**src/rtl/game_physics_engine.sv**
```systemverilog
// Per-frame dino game state: jump physics, two scrolling obstacles, collision, score, IDLE/RUNNING/OVER FSM.
// Outputs are registered and change only on the clk after a frameClk pulse; no backpressure, every pulse is consumed.
module game_physics_engine #(
  parameter int unsigned X_MAX     = 159,
  parameter int unsigned GROUND_Y  = 100,
  parameter int unsigned DINO_X    = 20,
  parameter int unsigned DINO_W    = 10,
  parameter int unsigned DINO_H    = 12,
  parameter int unsigned JUMP_V0   = 8,
  parameter int unsigned GRAVITY   = 1,
  parameter int unsigned OBS_W     = 6,
  parameter int unsigned SCROLL    = 2,
  parameter int unsigned OBS_GAP   = 80,
  parameter logic [7:0]  LFSR_SEED = 8'hA5
) (
  input  logic        clk,
  input  logic        resetn,
  input  logic        frameClk,
  input  logic        jump,
  output logic [3:0]  gameState,
  output logic [7:0]  dinoY,
  output logic [7:0]  obs1X,
  output logic [7:0]  obs1H,
  output logic [7:0]  obs2X,
  output logic [7:0]  obs2H,
  output logic [15:0] score
);

  typedef enum logic [3:0] {
    ST_IDLE    = 4'd0,
    ST_RUNNING = 4'd1,
    ST_OVER    = 4'd2
  } state_e;

  typedef struct packed {
    logic [7:0] x;
    logic [7:0] h;
  } obs_t;

  localparam logic [7:0]        X_MAX_B  = 8'(X_MAX);
  localparam logic [7:0]        SCROLL_B = 8'(SCROLL);
  localparam logic [7:0]        REST_Y   = 8'(GROUND_Y - DINO_H);
  localparam logic signed [8:0] REST_Y_S = 9'(GROUND_Y - DINO_H);
  localparam logic signed [8:0] JUMP_V   = 9'(JUMP_V0);
  localparam logic signed [8:0] GRAV     = 9'(GRAVITY);
  localparam logic [9:0]        DX_LO    = 10'(DINO_X);
  localparam logic [9:0]        DX_HI    = 10'(DINO_X + DINO_W - 1);
  localparam logic [9:0]        OW_M1    = 10'(OBS_W - 1);
  localparam logic [9:0]        DH_M1    = 10'(DINO_H - 1);
  localparam logic [9:0]        GY       = 10'(GROUND_Y);
  localparam obs_t              OBS1_RST = '{x: X_MAX_B, h: 8'd8};
  localparam obs_t              OBS2_RST = '{x: 8'(X_MAX + OBS_GAP), h: 8'd10};

  state_e            state_q, state_d;
  logic [7:0]        dino_y_q, dino_y_d;
  logic signed [8:0] vy_q, vy_d;
  obs_t              obs1_q, obs1_d, obs2_q, obs2_d;
  logic [15:0]       score_q, score_d;
  logic [7:0]        lfsr_q, lfsr_d;
  logic              jump_req_q, jump_req_d;
  logic              jump_prev_q, jump_prev_d;

  logic              jump_now;
  logic signed [8:0] vy_eff;
  logic signed [8:0] y_next;
  obs_t              obs1_n, obs2_n;

  // Respawn is decided on the pre-step column so the subtraction never wraps.
  function automatic obs_t obs_step(input obs_t o, input logic [2:0] rnd);
    obs_t n;
    if (o.x < SCROLL_B) begin
      n.x = X_MAX_B;
      n.h = 8'd6 + {5'd0, rnd};
    end else begin
      n.x = o.x - SCROLL_B;
      n.h = o.h;
    end
    return n;
  endfunction

  // Y overlap rearranged as dy+DINO_H-1+h >= GROUND_Y to avoid an unsigned underflow.
  function automatic logic obs_hit(input logic [7:0] dy, input obs_t o);
    logic [9:0] ox;
    logic [9:0] oy;
    logic [9:0] oh;
    ox = {2'b00, o.x};
    oy = {2'b00, dy};
    oh = {2'b00, o.h};
    return (o.x <= X_MAX_B) && (ox <= DX_HI) && (ox + OW_M1 >= DX_LO) &&
           (oy <= GY - 10'd1) && (oy + DH_M1 + oh >= GY);
  endfunction

  always_comb begin
    jump_prev_d = jump;
    jump_now    = jump_req_q | (jump & ~jump_prev_q);
    jump_req_d  = frameClk ? 1'b0 : jump_now;
    lfsr_d      = {lfsr_q[6:0], lfsr_q[7] ^ lfsr_q[5] ^ lfsr_q[4] ^ lfsr_q[3]};

    state_d  = state_q;
    dino_y_d = dino_y_q;
    vy_d     = vy_q;
    obs1_d   = obs1_q;
    obs2_d   = obs2_q;
    score_d  = score_q;
    vy_eff   = vy_q;
    y_next   = '0;
    obs1_n   = obs_step(obs1_q, lfsr_q[2:0]);
    obs2_n   = obs_step(obs2_q, lfsr_q[2:0]);

    if (frameClk) begin
      case (state_q)
        ST_IDLE: begin
          if (jump_now) state_d = ST_RUNNING;
        end
        ST_RUNNING: begin
          if (dino_y_q == REST_Y && vy_q == '0 && jump_now) vy_eff = -JUMP_V;
          y_next = $signed({1'b0, dino_y_q}) + vy_eff;
          if (y_next >= REST_Y_S) begin
            dino_y_d = REST_Y;
            vy_d     = '0;
          end else begin
            dino_y_d = y_next[7:0];
            vy_d     = vy_eff + GRAV;
          end
          obs1_d  = obs1_n;
          obs2_d  = obs2_n;
          score_d = (&score_q) ? score_q : score_q + 16'd1;
          if (obs_hit(dino_y_d, obs1_n) || obs_hit(dino_y_d, obs2_n)) state_d = ST_OVER;
        end
        ST_OVER: begin
          if (jump_now) begin
            state_d  = ST_IDLE;
            dino_y_d = REST_Y;
            vy_d     = '0;
            obs1_d   = OBS1_RST;
            obs2_d   = OBS2_RST;
            score_d  = '0;
          end
        end
        default: state_d = ST_IDLE;
      endcase
    end
  end

  always_ff @(posedge clk) begin
    if (!resetn) begin
      state_q     <= ST_IDLE;
      dino_y_q    <= REST_Y;
      vy_q        <= '0;
      obs1_q      <= OBS1_RST;
      obs2_q      <= OBS2_RST;
      score_q     <= '0;
      lfsr_q      <= LFSR_SEED;
      jump_req_q  <= 1'b0;
      jump_prev_q <= 1'b0;
    end else begin
      state_q     <= state_d;
      dino_y_q    <= dino_y_d;
      vy_q        <= vy_d;
      obs1_q      <= obs1_d;
      obs2_q      <= obs2_d;
      score_q     <= score_d;
      lfsr_q      <= lfsr_d;
      jump_req_q  <= jump_req_d;
      jump_prev_q <= jump_prev_d;
    end
  end

  assign gameState = state_q;
  assign dinoY     = dino_y_q;
  assign obs1X     = obs1_q.x;
  assign obs1H     = obs1_q.h;
  assign obs2X     = obs2_q.x;
  assign obs2H     = obs2_q.h;
  assign score     = score_q;

endmodule
```
**config.mk**
```make
export PLATFORM = asap7
export DESIGN_NAME = game_physics_engine
export DESIGN_NICKNAME = d
export VERILOG_FILES = /design/src/rtl/game_physics_engine.sv
export SDC_FILE = /design/constraint.sdc
export NUM_CORES = 1
export LEC_CHECK = 0
export BUFFER_PORTS_ARGS = -buffer_cell BUFx2_ASAP7_75t_R
export CAP_MARGIN = 30
export CORE_UTILIZATION = 45
export CORNER = BC
export CTS_BUF_LIST = BUFx4_ASAP7_75t_R BUFx8_ASAP7_75t_R BUFx16f_ASAP7_75t_R
export DETAILED_ROUTE_END_ITERATION = 8
export PLACE_DENSITY = 0.77
export SETUP_SLACK_MARGIN = 50.0
export SYNTH_ARGS = -nofsm -noshare
export SYNTH_HDL_FRONTEND = slang
export SYNTH_SLANG_ARGS = --single-unit
export TNS_END_PERCENT = 100
```
**constraint.sdc**
```tcl
# times in ps, capacitances in fF
create_clock -name clk -period 1250 [get_ports clk]
set_input_delay 187.5 -clock clk [delete_from_list [all_inputs] [get_ports clk]]
set_output_delay 187.5 -clock clk [all_outputs]
set_load 1 [all_outputs]
```
==> results.yml, run 1 <==
place:
  hpwl_mm: 1.26
  port_buffers: 61
  dpl.cell_count: 763
  place_congestion: 0.583
  place_area_um2: 80.7
worst_hold_path:
  min_from: "lfsr_q[6]"
  whs_endpoint: "lfsr_q[7]"
  hold_path_class: "reg -> reg"
  worstHoldPathCells: 1
cells_and_area:
  final_core_util_pct: 50.2
  diodes: 0
  drive_above_1_share_pct: 33.3
  instances_no_fill: 779
  nets: 690
  nFillCells: 838
  syn2layout_area_growth_pct: 8.25
  design_area_um2: 82.6
floorplanning:
  start_util_pct: 46.4
  die_h_um: 15.0
  core_region_area_um2: 164
  die_w_um: 15.0
  die_area_um2: 226
  io_pins: 64
  num_rows: 47
clock_network:
  cts_buffer_depth: 2
  post_cts_resized: 0
  clk_latency_ps: 49
  hold_buffers: 0
  postCtsSetupRepairBufs: 0
  path_clk_slew_ps: 19
  cts_tree: "done"
  cts_made_buffers: 9
  cts_num_sinks: 77
  clock-root-buffer: "BUFx4"
  htreeDepth: 3
critical_path:
  slowest_stage: "OR3x1"
  cp_max_fo: 9
  ff2ff_setup_slack_ps: 628
  critPathLaunchType: "primary input"
  end_kind: "register"
  crit_type: "in -> reg"
  cp-startpoint: "jump"
  slowest_delay_ps: 45
  r2r-end: "gameState[1]"
  r2r_cells: 25
  rr_startpoint: "vy_q[0]"
  worstPathArrival_ps: 686
  critical_path.cell_chain: "BUFx2 -> NAND2x1 -> AO211x2 -> OR3x1 -> AND2x2 -> OR4x1 -> AND2x2 -> AO21x2 -> NAND2x1 -> AOI22x1 -> FAx1 -> NOR2x1 -> NOR2x1 -> AO221x1 -> AO21x1 -> MAJx2 -> AO32x1 -> AO22x1 -> AOI221x1 -> OR5x1 -> OA211x2 -> OAI21x1"
  critical_path_required_ps: 1288
global_routing:
  gr-total-overflow: 0
  m4_usage_pct: 2.28
  first_global_vias: 5548
  grt_max_degree: 37
  grtUsagem3_pct: 18.6
  grt-busiest-layer: "M2"
  grt_util_all_layers_pct: 8.84
  grt_pass1_wl_mm: 2.61
  grt_use_m2_pct: 19.7
drt:
  first_pass_iters: 4
  vias: 5861
  routed_wl_mm: 1.65
  wl_per_cell_um: 2.12
  viasPerCell: 7.52
  drt-initial-drc-count: 155
  ant_nets: 0
  drc_errors: 0
yosys:
  ys_seq_area_share_pct: 29.4
  synthFlopType: "DFFHQNx1"
  synth.distinct_cells: 43
  syn_inst: 640
  synth-compound-area-share_pct: 23.7
  synth_top_area_cell: "DFFHQNx1"
  avgSynthCellArea_um2: 0.119
  synth_comb_area_leader: "simple AND/OR/NAND/NOR gates"
  synthArstFlopShare_pct: 0
  yosys_warnings: 1
  synth_top_area_share_pct: 29.4
  synth_most_common_cell: "INVx1"
  synth_xor_area_share_pct: 5.50
  synthAdderAreaFrac_pct: 2.29
  ys_top_cells_by_area: "DFFHQNx1 29%, NAND2x1 7.1%, AND2x2 5.5%"
  yosys-top-cells-count: "82 x INVx1, 77 x DFFHQNx1, 62 x NAND2x1, 48 x AND2x2, 48 x AO21x1"
  yosys_register_bits: 77
  synthesis.area_um2: 76.3
  synth-simple-area-share_pct: 30.5
pwr:
  p_leak_nw: 55.3
  peakVddDrop_mv: 2.99
  powerDensity_mw_per_mm2: 9310
outcome:
  outcome: "completed"
sta:
  tns_ps: 0
  maxSlewViolCount: 0
  tightest_slew_ps: 133
  min_period_ps: 648
  setup_viol: 0
  fmax_mhz: 1540
  max-slew-margin-rel_pct: 58.5
  fin_crit_sh_pct: 51.8
  hold_viol: 0
  skew_ps: 4.24
  rsz0062_at_grt: "no"
job:
  maxCapViolCount: 0
[critical path: cells and delay by family]
| family | cells | cell delay (ps) |
|---|---|---|
| adders and majority gates | 2 | 59 |
| buffers and inverters | 1 | 12 |
| and+or+nand+nor | 9 | 230 |
| AOI/OAI and AO/OA | 10 | 191 |
[metrics by stage]
stage | total power [W] | hold slack (ps) | setup slack, ps
3_5_place_dp | 0.000705 | 31.3 | 557
2_1_floorplan | 0.000671 | 30.4 | 608
4_1_cts | 0.000766 | 29.5 | 612
6_report | 0.000769 | 29.2 | 602
3_3_place_gp | 0.000695 | 30.8 | 569
5_1_grt | 0.000793 | 30.3 | 595
[cell usage in the layout, fill, tap and decap left out, types with 6 or more instances in the layout]
cell / count
AND2x2: 48
AND3x1: 43
AND4x1: 10
AO21x1: 48
AO32x1: 17
AOI21x1: 6
BUFx2: 61
BUFx4: 9
DFFHQNx1: 77
FAx1: 6
INVx1: 82
NAND2x1: 62
NOR2x1: 23
OA211x2: 11
OA21x2: 25
OA22x2: 6
OAI21x1: 15
OAI22x1: 8
OR2x2: 19
OR3x1: 24
OR4x1: 8
OR5x1: 7
XNOR2x2: 16
XOR2x2: 8
[per-layer routing]
| layer | vias to the layer above | routed length [um] |
|---|---|---|
| M7 | - | 0 |
| M4 | 51 | 164 |
| M3 | 377 | 835 |
| M2 | 3182 | 616 |
| M5 | 0 | 36 |
| M6 | 0 | 0 |
| M1 | 2251 | - |
[power by group]
part | total [W] | leakage (nW) | internal (W) | switching [W]
clock | 0.0000624 | 1.26 | 0.0000244 | 0.0000380
sequential | 0.000114 | 11.8 | 0.000102 | 0.0000123
combinational | 0.000593 | 42.2 | 0.000291 | 0.000301
total | 0.000769 | 55.3 | 0.000418 | 0.000352
[final cells by class]
cell class,instances,area (um2),area share (%)
well taps,94,2.74,3.32
flip-flops and latches,77,22.5,27.2
tie cells,2,0.0875,0.106
clock buffers,10,1.09,1.32
multi-input cells,445,47.3,57.3
inverters,84,3.70,4.48
clock inverters,6,0.773,0.935
repair buffers,61,4.45,5.38
[how the worst max path moves through the flow]
stage | cells past startpoint | endpoint | slack (ps)
floorplan | 21 | gameState[1] | 608
global placement | 22 | gameState[0] | 569
detailed placement | 22 | gameState[0] | 557
CTS | 22 | gameState[1] | 612
global route | 22 | gameState[1] | 595
finish | 22 | gameState[1] | 602
[sequential cells by signal, summed over array words and instances, names as in the netlist]
name / cells
obs2H: 8
gameState: 2
jump_prev_q: 1
obs2X: 8
obs1H: 8
obs1X: 8
lfsr_q: 8
dinoY: 8
vy_q: 9
score: 16
jump_req_q: 1
[cell families after synthesis]
group           after synthesis
buf+inv                     117
fa+ha+maj                    10
simple gates                254
other cells                   1
xor+xnor                     26
flops                        77
compound gates              155
Power figures use the tool's default switching activity.
==> run 2, diff against run 1 <==
==> constraint.sdc (replaced) <==
# times in ps, capacitances in fF
create_clock -name clk -period 670 [get_ports clk]
set_input_delay 100.5 -clock clk [delete_from_list [all_inputs] [get_ports clk]]
set_output_delay 100.5 -clock clk [all_outputs]
set_load 1 [all_outputs]
==> run 2 against run 1 <==
Net effect: worst setup slack worse by 530 ps; clock-buffer cell count is 1 higher; design area is 0.26% higher; sequential share of layout area is 0.072 points lower; register-to-register slack got worse by 560 ps; die area is the same; routed wire length is 0.91% lower; critical path type is now reg -> reg; cell count grew 0.13%.
==> results.yml, run 2 (synthesis gave the netlist of run 1 again) <==
outcome:
  outcome: "completed"
worst_hold_path:
  min_from: "lfsr_q[6]"
  hold_path_class: "reg -> reg"
  worstHoldPathCells: 1
  whs_endpoint: "lfsr_q[7]"
pwr:
  p_clk_share_pct: 8.5
  p_sw_w: 0.000661
  netSwitchingFraction_pct: 45.7
  combPwrFrac_pct: 76.8
  p_int_w: 0.000786
  p_leak_nw: 55.6
  powerDensity_mw_per_mm2: 17500
  peakVddDrop_mv: 9.37
  power_frac_seq_pct: 14.7
sta:
  min_period_ps: 600
  skew_ps: 3.98
  setup_viol: 0
  tightest_slew_ps: 128
  hold_viol: 0
  tns_ps: 0
  maxSlewViolCount: 0
  fmax_mhz: 1670
  timing.hold.ws_ps: 31.7
  finalWorstSetupSlack_ps: 69.7
  rsz0062_at_grt: "no"
  max-slew-margin-rel_pct: 60.1
  fin_crit_sh_pct: 89.6
drt:
  viasPerCell: 7.47
  drt-initial-drc-count: 152
  drc_errors: 0
  ant_nets: 0
  routed_wl_mm: 1.64
  wl_m2_um: 624
  wl_per_cell_um: 2.10
  first_pass_iters: 4
  wl_m3_um: 816
  vias: 5828
  wl_m4_um: 157
critical_path:
  critical_path_required_ps: 717
  crit_type: "reg -> reg"
  r2r-end: "gameState[0]"
  end_kind: "register"
  ff2ff_setup_slack_ps: 70
  rr_startpoint: "vy_q[0]"
  r2r_cells: 25
  cp_max_fo: 9
  worstPathArrival_ps: 648
  critPathLaunchType: "register"
cells_and_area:
  nets: 691
  nFillCells: 850
  largest_reg_flops: 16
  final_core_util_pct: 50.4
  final_common_cell: "INVx1"
  syn2layout_area_growth_pct: 8.54
  drive_above_1_share_pct: 33.4
  diodes: 0
  final_cell_mix: "82 x INVx1, 77 x DFFHQNx1, 62 x NAND2x1, 61 x BUFx2"
place:
  place_congestion: 0.581
  post-place-ws_ps: 58.4
  port_buffers: 61
  hpwl_mm: 1.26
floorplanning:
  die_w_um: 15.0
  io_pins: 64
  num_rows: 47
  die_h_um: 15.0
  die_area_um2: 226
  core_region_area_um2: 164
  start_util_pct: 46.4
global_routing:
  gr-total-overflow: 0
  grt_util_all_layers_pct: 8.76
  grt_max_degree: 37
  first_global_vias: 5391
  grt_pass1_wl_mm: 2.59
clock_network:
  cts_num_sinks: 77
  cts_made_buffers: 9
  clock-root-buffer: "BUFx4"
  clk_latency_ps: 50
  cts_tree: "done"
  post_cts_resized: 0
  cts_buffer_depth: 2
  path_clk_slew_ps: 19
  htreeDepth: 3
job:
  maxCapViolCount: 0
==> run 2: layout make-up <==
class                   instances  area (um2)  area share, %
repair buffers                 62        4.53           5.47
multi-input cells             445        47.3           57.1
clock buffers                  11        1.27           1.53
flip-flops and latches         77        22.5           27.1
tie cells                       2      0.0875          0.106
well taps                      94        2.74           3.31
clock inverters                 5       0.729          0.880
inverters                      84        3.70           4.47
==> run 2: power groups by stage <==
stage	registers [W]	clock network, W	logic (W)
2_1_floorplan	0.000205	0	0.00105
3_3_place_gp	0.000220	0	0.00108
3_5_place_dp	0.000220	0	0.00110
4_1_cts	0.000213	0.000124	0.00110
5_1_grt	0.000214	0.000129	0.00115
6_report	0.000213	0.000123	0.00111
==> run 2: worst max-delay path by stage <==
stage,end,cells after the start,startpoint
3_3_place_gp,gameState[0],25,vy_q[0]
3_5_place_dp,gameState[0],25,vy_q[0]
5_1_grt,gameState[0],25,vy_q[0]
6_report,gameState[0],25,vy_q[0]
2_1_floorplan,gameState[1],26,vy_q[0]
4_1_cts,gameState[0],25,vy_q[0]
==> run 2: stage by stage <==
stage               power [W]  std cells  instance area, um2
floorplan             0.00125        641                76.4
global placement      0.00130        763                80.7
detailed placement    0.00132        763                80.7
CTS                   0.00144        779                82.7
global route          0.00149        780                82.8
finish                0.00145        780                82.8
==> run 2: routing by layer <==
metal / global-route usage [%] / part of all wire, % / vias up
M7: 0 / 0 / -
M6: 0 / 0 / 0
M5: 2.33 / 2.4 / 0
M4: 2.33 / 9.6 / 49
M3: 18.1 / 50 / 383
M2: 19.7 / 38 / 3145
M1: - / - / 2251
==> run 2: timing repair <==
item | 4_1_cts | 5_1_grt
setup endpoints to repair | 0 | 2
setup buffers | 0 | 1
hold buffers | 0 | 0
==> run 2: worst max-delay path, stage by stage (launching register included) <==
cell      delay [ps]
DFFHQNx1          60
NOR2x1            20
FAx1              25
INVx1             15
FAx1              26
AO21x1            17
AND3x1            18
OA31x2            21
OA211x2           21
XOR2x2            26
AO21x1            21
AO21x2            25
NAND2x1           30
AOI22x1           16
FAx1              38
NOR2x1            24
NOR2x1            10
AO221x1           19
AO21x1            13
MAJx2             21
AO32x1            18
AO22x1            18
AOI221x1          14
OR5x1             33
OA211x2           29
OA21x2            18
==> run 3, diff against run 2 <==
--- a/config.mk
+++ b/config.mk
@@ -7,6 +7,7 @@
 export LEC_CHECK = 0
 export BUFFER_PORTS_ARGS = -buffer_cell BUFx2_ASAP7_75t_R
 export CAP_MARGIN = 30
+export CORE_ASPECT_RATIO = 0.75
 export CORE_UTILIZATION = 45
 export CORNER = BC
 export CTS_BUF_LIST = BUFx4_ASAP7_75t_R BUFx8_ASAP7_75t_R BUFx16f_ASAP7_75t_R
==> run 3 against run 2 <==
Net effect: design area increased by 0.62%; register-to-register slack barely moved; sequential cell count unchanged; cell count is 1.4% lower.
==> results.yml, run 3 (synthesis gave the netlist of run 1 again) <==
critical_path:
  cp_max_fo: 9
  worstPathArrival_ps: 648
  critical_path_required_ps: 719
  end_kind: "register"
  slowest_stage: "DFFHQNx1"
  crit_type: "reg -> reg"
  cpLargestDelayFamily: "compound AO/OA/AOI/OAI gates"
  slowest_delay_ps: 60
  path_buf_inv: 1
  critPathLaunchType: "register"
cells_and_area:
  ff_latch_area_um2: 22.5
  nFillCells: 830
  syn2layout_area_growth_pct: 9.21
  multi_input_area_um2: 47.3
  largest_reg_flops: 16
  diodes: 0
  final_core_util_pct: 50.3
  nets: 692
  final_cell_mix: "82 x INVx1, 77 x DFFHQNx1, 62 x NAND2x1, 61 x BUFx2"
  drive_above_1_share_pct: 33.5
  final_common_cell: "INVx1"
drt:
  drt-initial-drc-count: 185
  ant_nets: 0
  routed_wl_mm: 1.66
  wl_m2_um: 646
  wl_m3_um: 757
  wl_m4_um: 222
  viasPerCell: 7.71
  drc_errors: 0
  first_pass_iters: 4
  wl_per_cell_um: 2.16
  vias: 5932
pwr:
  powerDensity_mw_per_mm2: 17700
  p_leak_nw: 56.2
  totalPowerFinal_w: 0.00147
  peakVddDrop_mv: 5.96
clock_network:
  clk_latency_ps: 52
  clock-root-buffer: "BUFx4"
  cts_made_buffers: 9
  cts_tree: "done"
  htreeDepth: 3
  cts_num_sinks: 77
  cts_buffer_depth: 2
  path_clk_slew_ps: 23
floorplanning:
  die_h_um: 13.3
  core_region_area_um2: 166
  num_rows: 41
  start_util_pct: 46.1
  io_pins: 64
  die_area_um2: 226
  die_w_um: 17.0
global_routing:
  grt_pass1_wl_mm: 2.62
  gr-total-overflow: 0
  first_global_vias: 5257
  grt_max_degree: 37
  grt_util_all_layers_pct: 8.89
place:
  hpwl_mm: 1.28
  place_congestion: 0.592
  port_buffers: 61
sta:
  skew_ps: 4.53
  hold_viol: 0
  min_period_ps: 599
  rsz0062_at_grt: "no"
  setup_viol: 0
  fmax_mhz: 1670
  maxSlewViolCount: 0
  tns_ps: 0
  fin_crit_sh_pct: 89.4
  tightest_slew_ps: 131
  timing.hold.ws_ps: 27.1
  max-slew-margin-rel_pct: 59.2
outcome:
  outcome: "completed"
job:
  maxCapViolCount: 0
worst_hold_path:
  hold_path_class: "reg -> reg"
[run 3: cell types whose count changed in the layout (fill, tap and decap cells not counted), sizes merged]
| cell | change |
|---|---|
| BUF | +1 |
| CKINVDC | +2 |
| INV | -2 |
[run 3: area by class of cell]
type,count,share of cell area (%)
clock buffer,11,1.87
clock inverter,5,1.45
inverter,84,4.44
multi-input combinational,445,56.8
sequential,77,26.9
tap,82,2.87
tie,2,0.105
timing repair buffer,63,5.55
[run 3: path summary, 6_finish.rpt]
path / from / to / slack (ps) / cells after the start
setup reg to reg: vy_q[0] / gameState[0] / 71 / 25
setup / recovery: vy_q[0] / gameState[0] / 71 / 25
hold reg to reg: lfsr_q[6] / lfsr_q[7] / 27 / 1
hold / removal: lfsr_q[6] / lfsr_q[7] / 27 / 1
[run 3: power by group]
part	switching, W	internal (W)	leakage, nW	total, W
registers	0.0000229	0.000190	11.8	0.000213
logic	0.000573	0.000544	42.5	0.00112
clock network	0.0000780	0.0000668	1.86	0.000145
[run 3: per-stage QoR]
step | cell area [um2] | worst slack (ps) | instances
after floorplan | 76.4 | 98.4 | 641
after global placement | 80.4 | 73.7 | 751
after detailed placement | 80.4 | 60.4 | 751
after CTS | 83.2 | 61.4 | 767
after global routing | 83.3 | 53.9 | 769
final | 83.3 | 70.8 | 769
[run 3: routing by layer]
layer | GRT usage [%] | up-vias | part of all wire [%]
M7 | 0 | - | 0
M6 | 0 | 0 | 0
M5 | 1.91 | 2 | 2.2
M4 | 2.61 | 49 | 13
M3 | 16.2 | 448 | 45
M2 | 22.9 | 3181 | 39
M1 | - | 2252 | -
[run 3: timing repair]
item,4_1_cts,5_1_grt
resized for setup,0,0
setup buffers,0,2
hold buffers,0,0
endpoints found under the setup margin,0,2
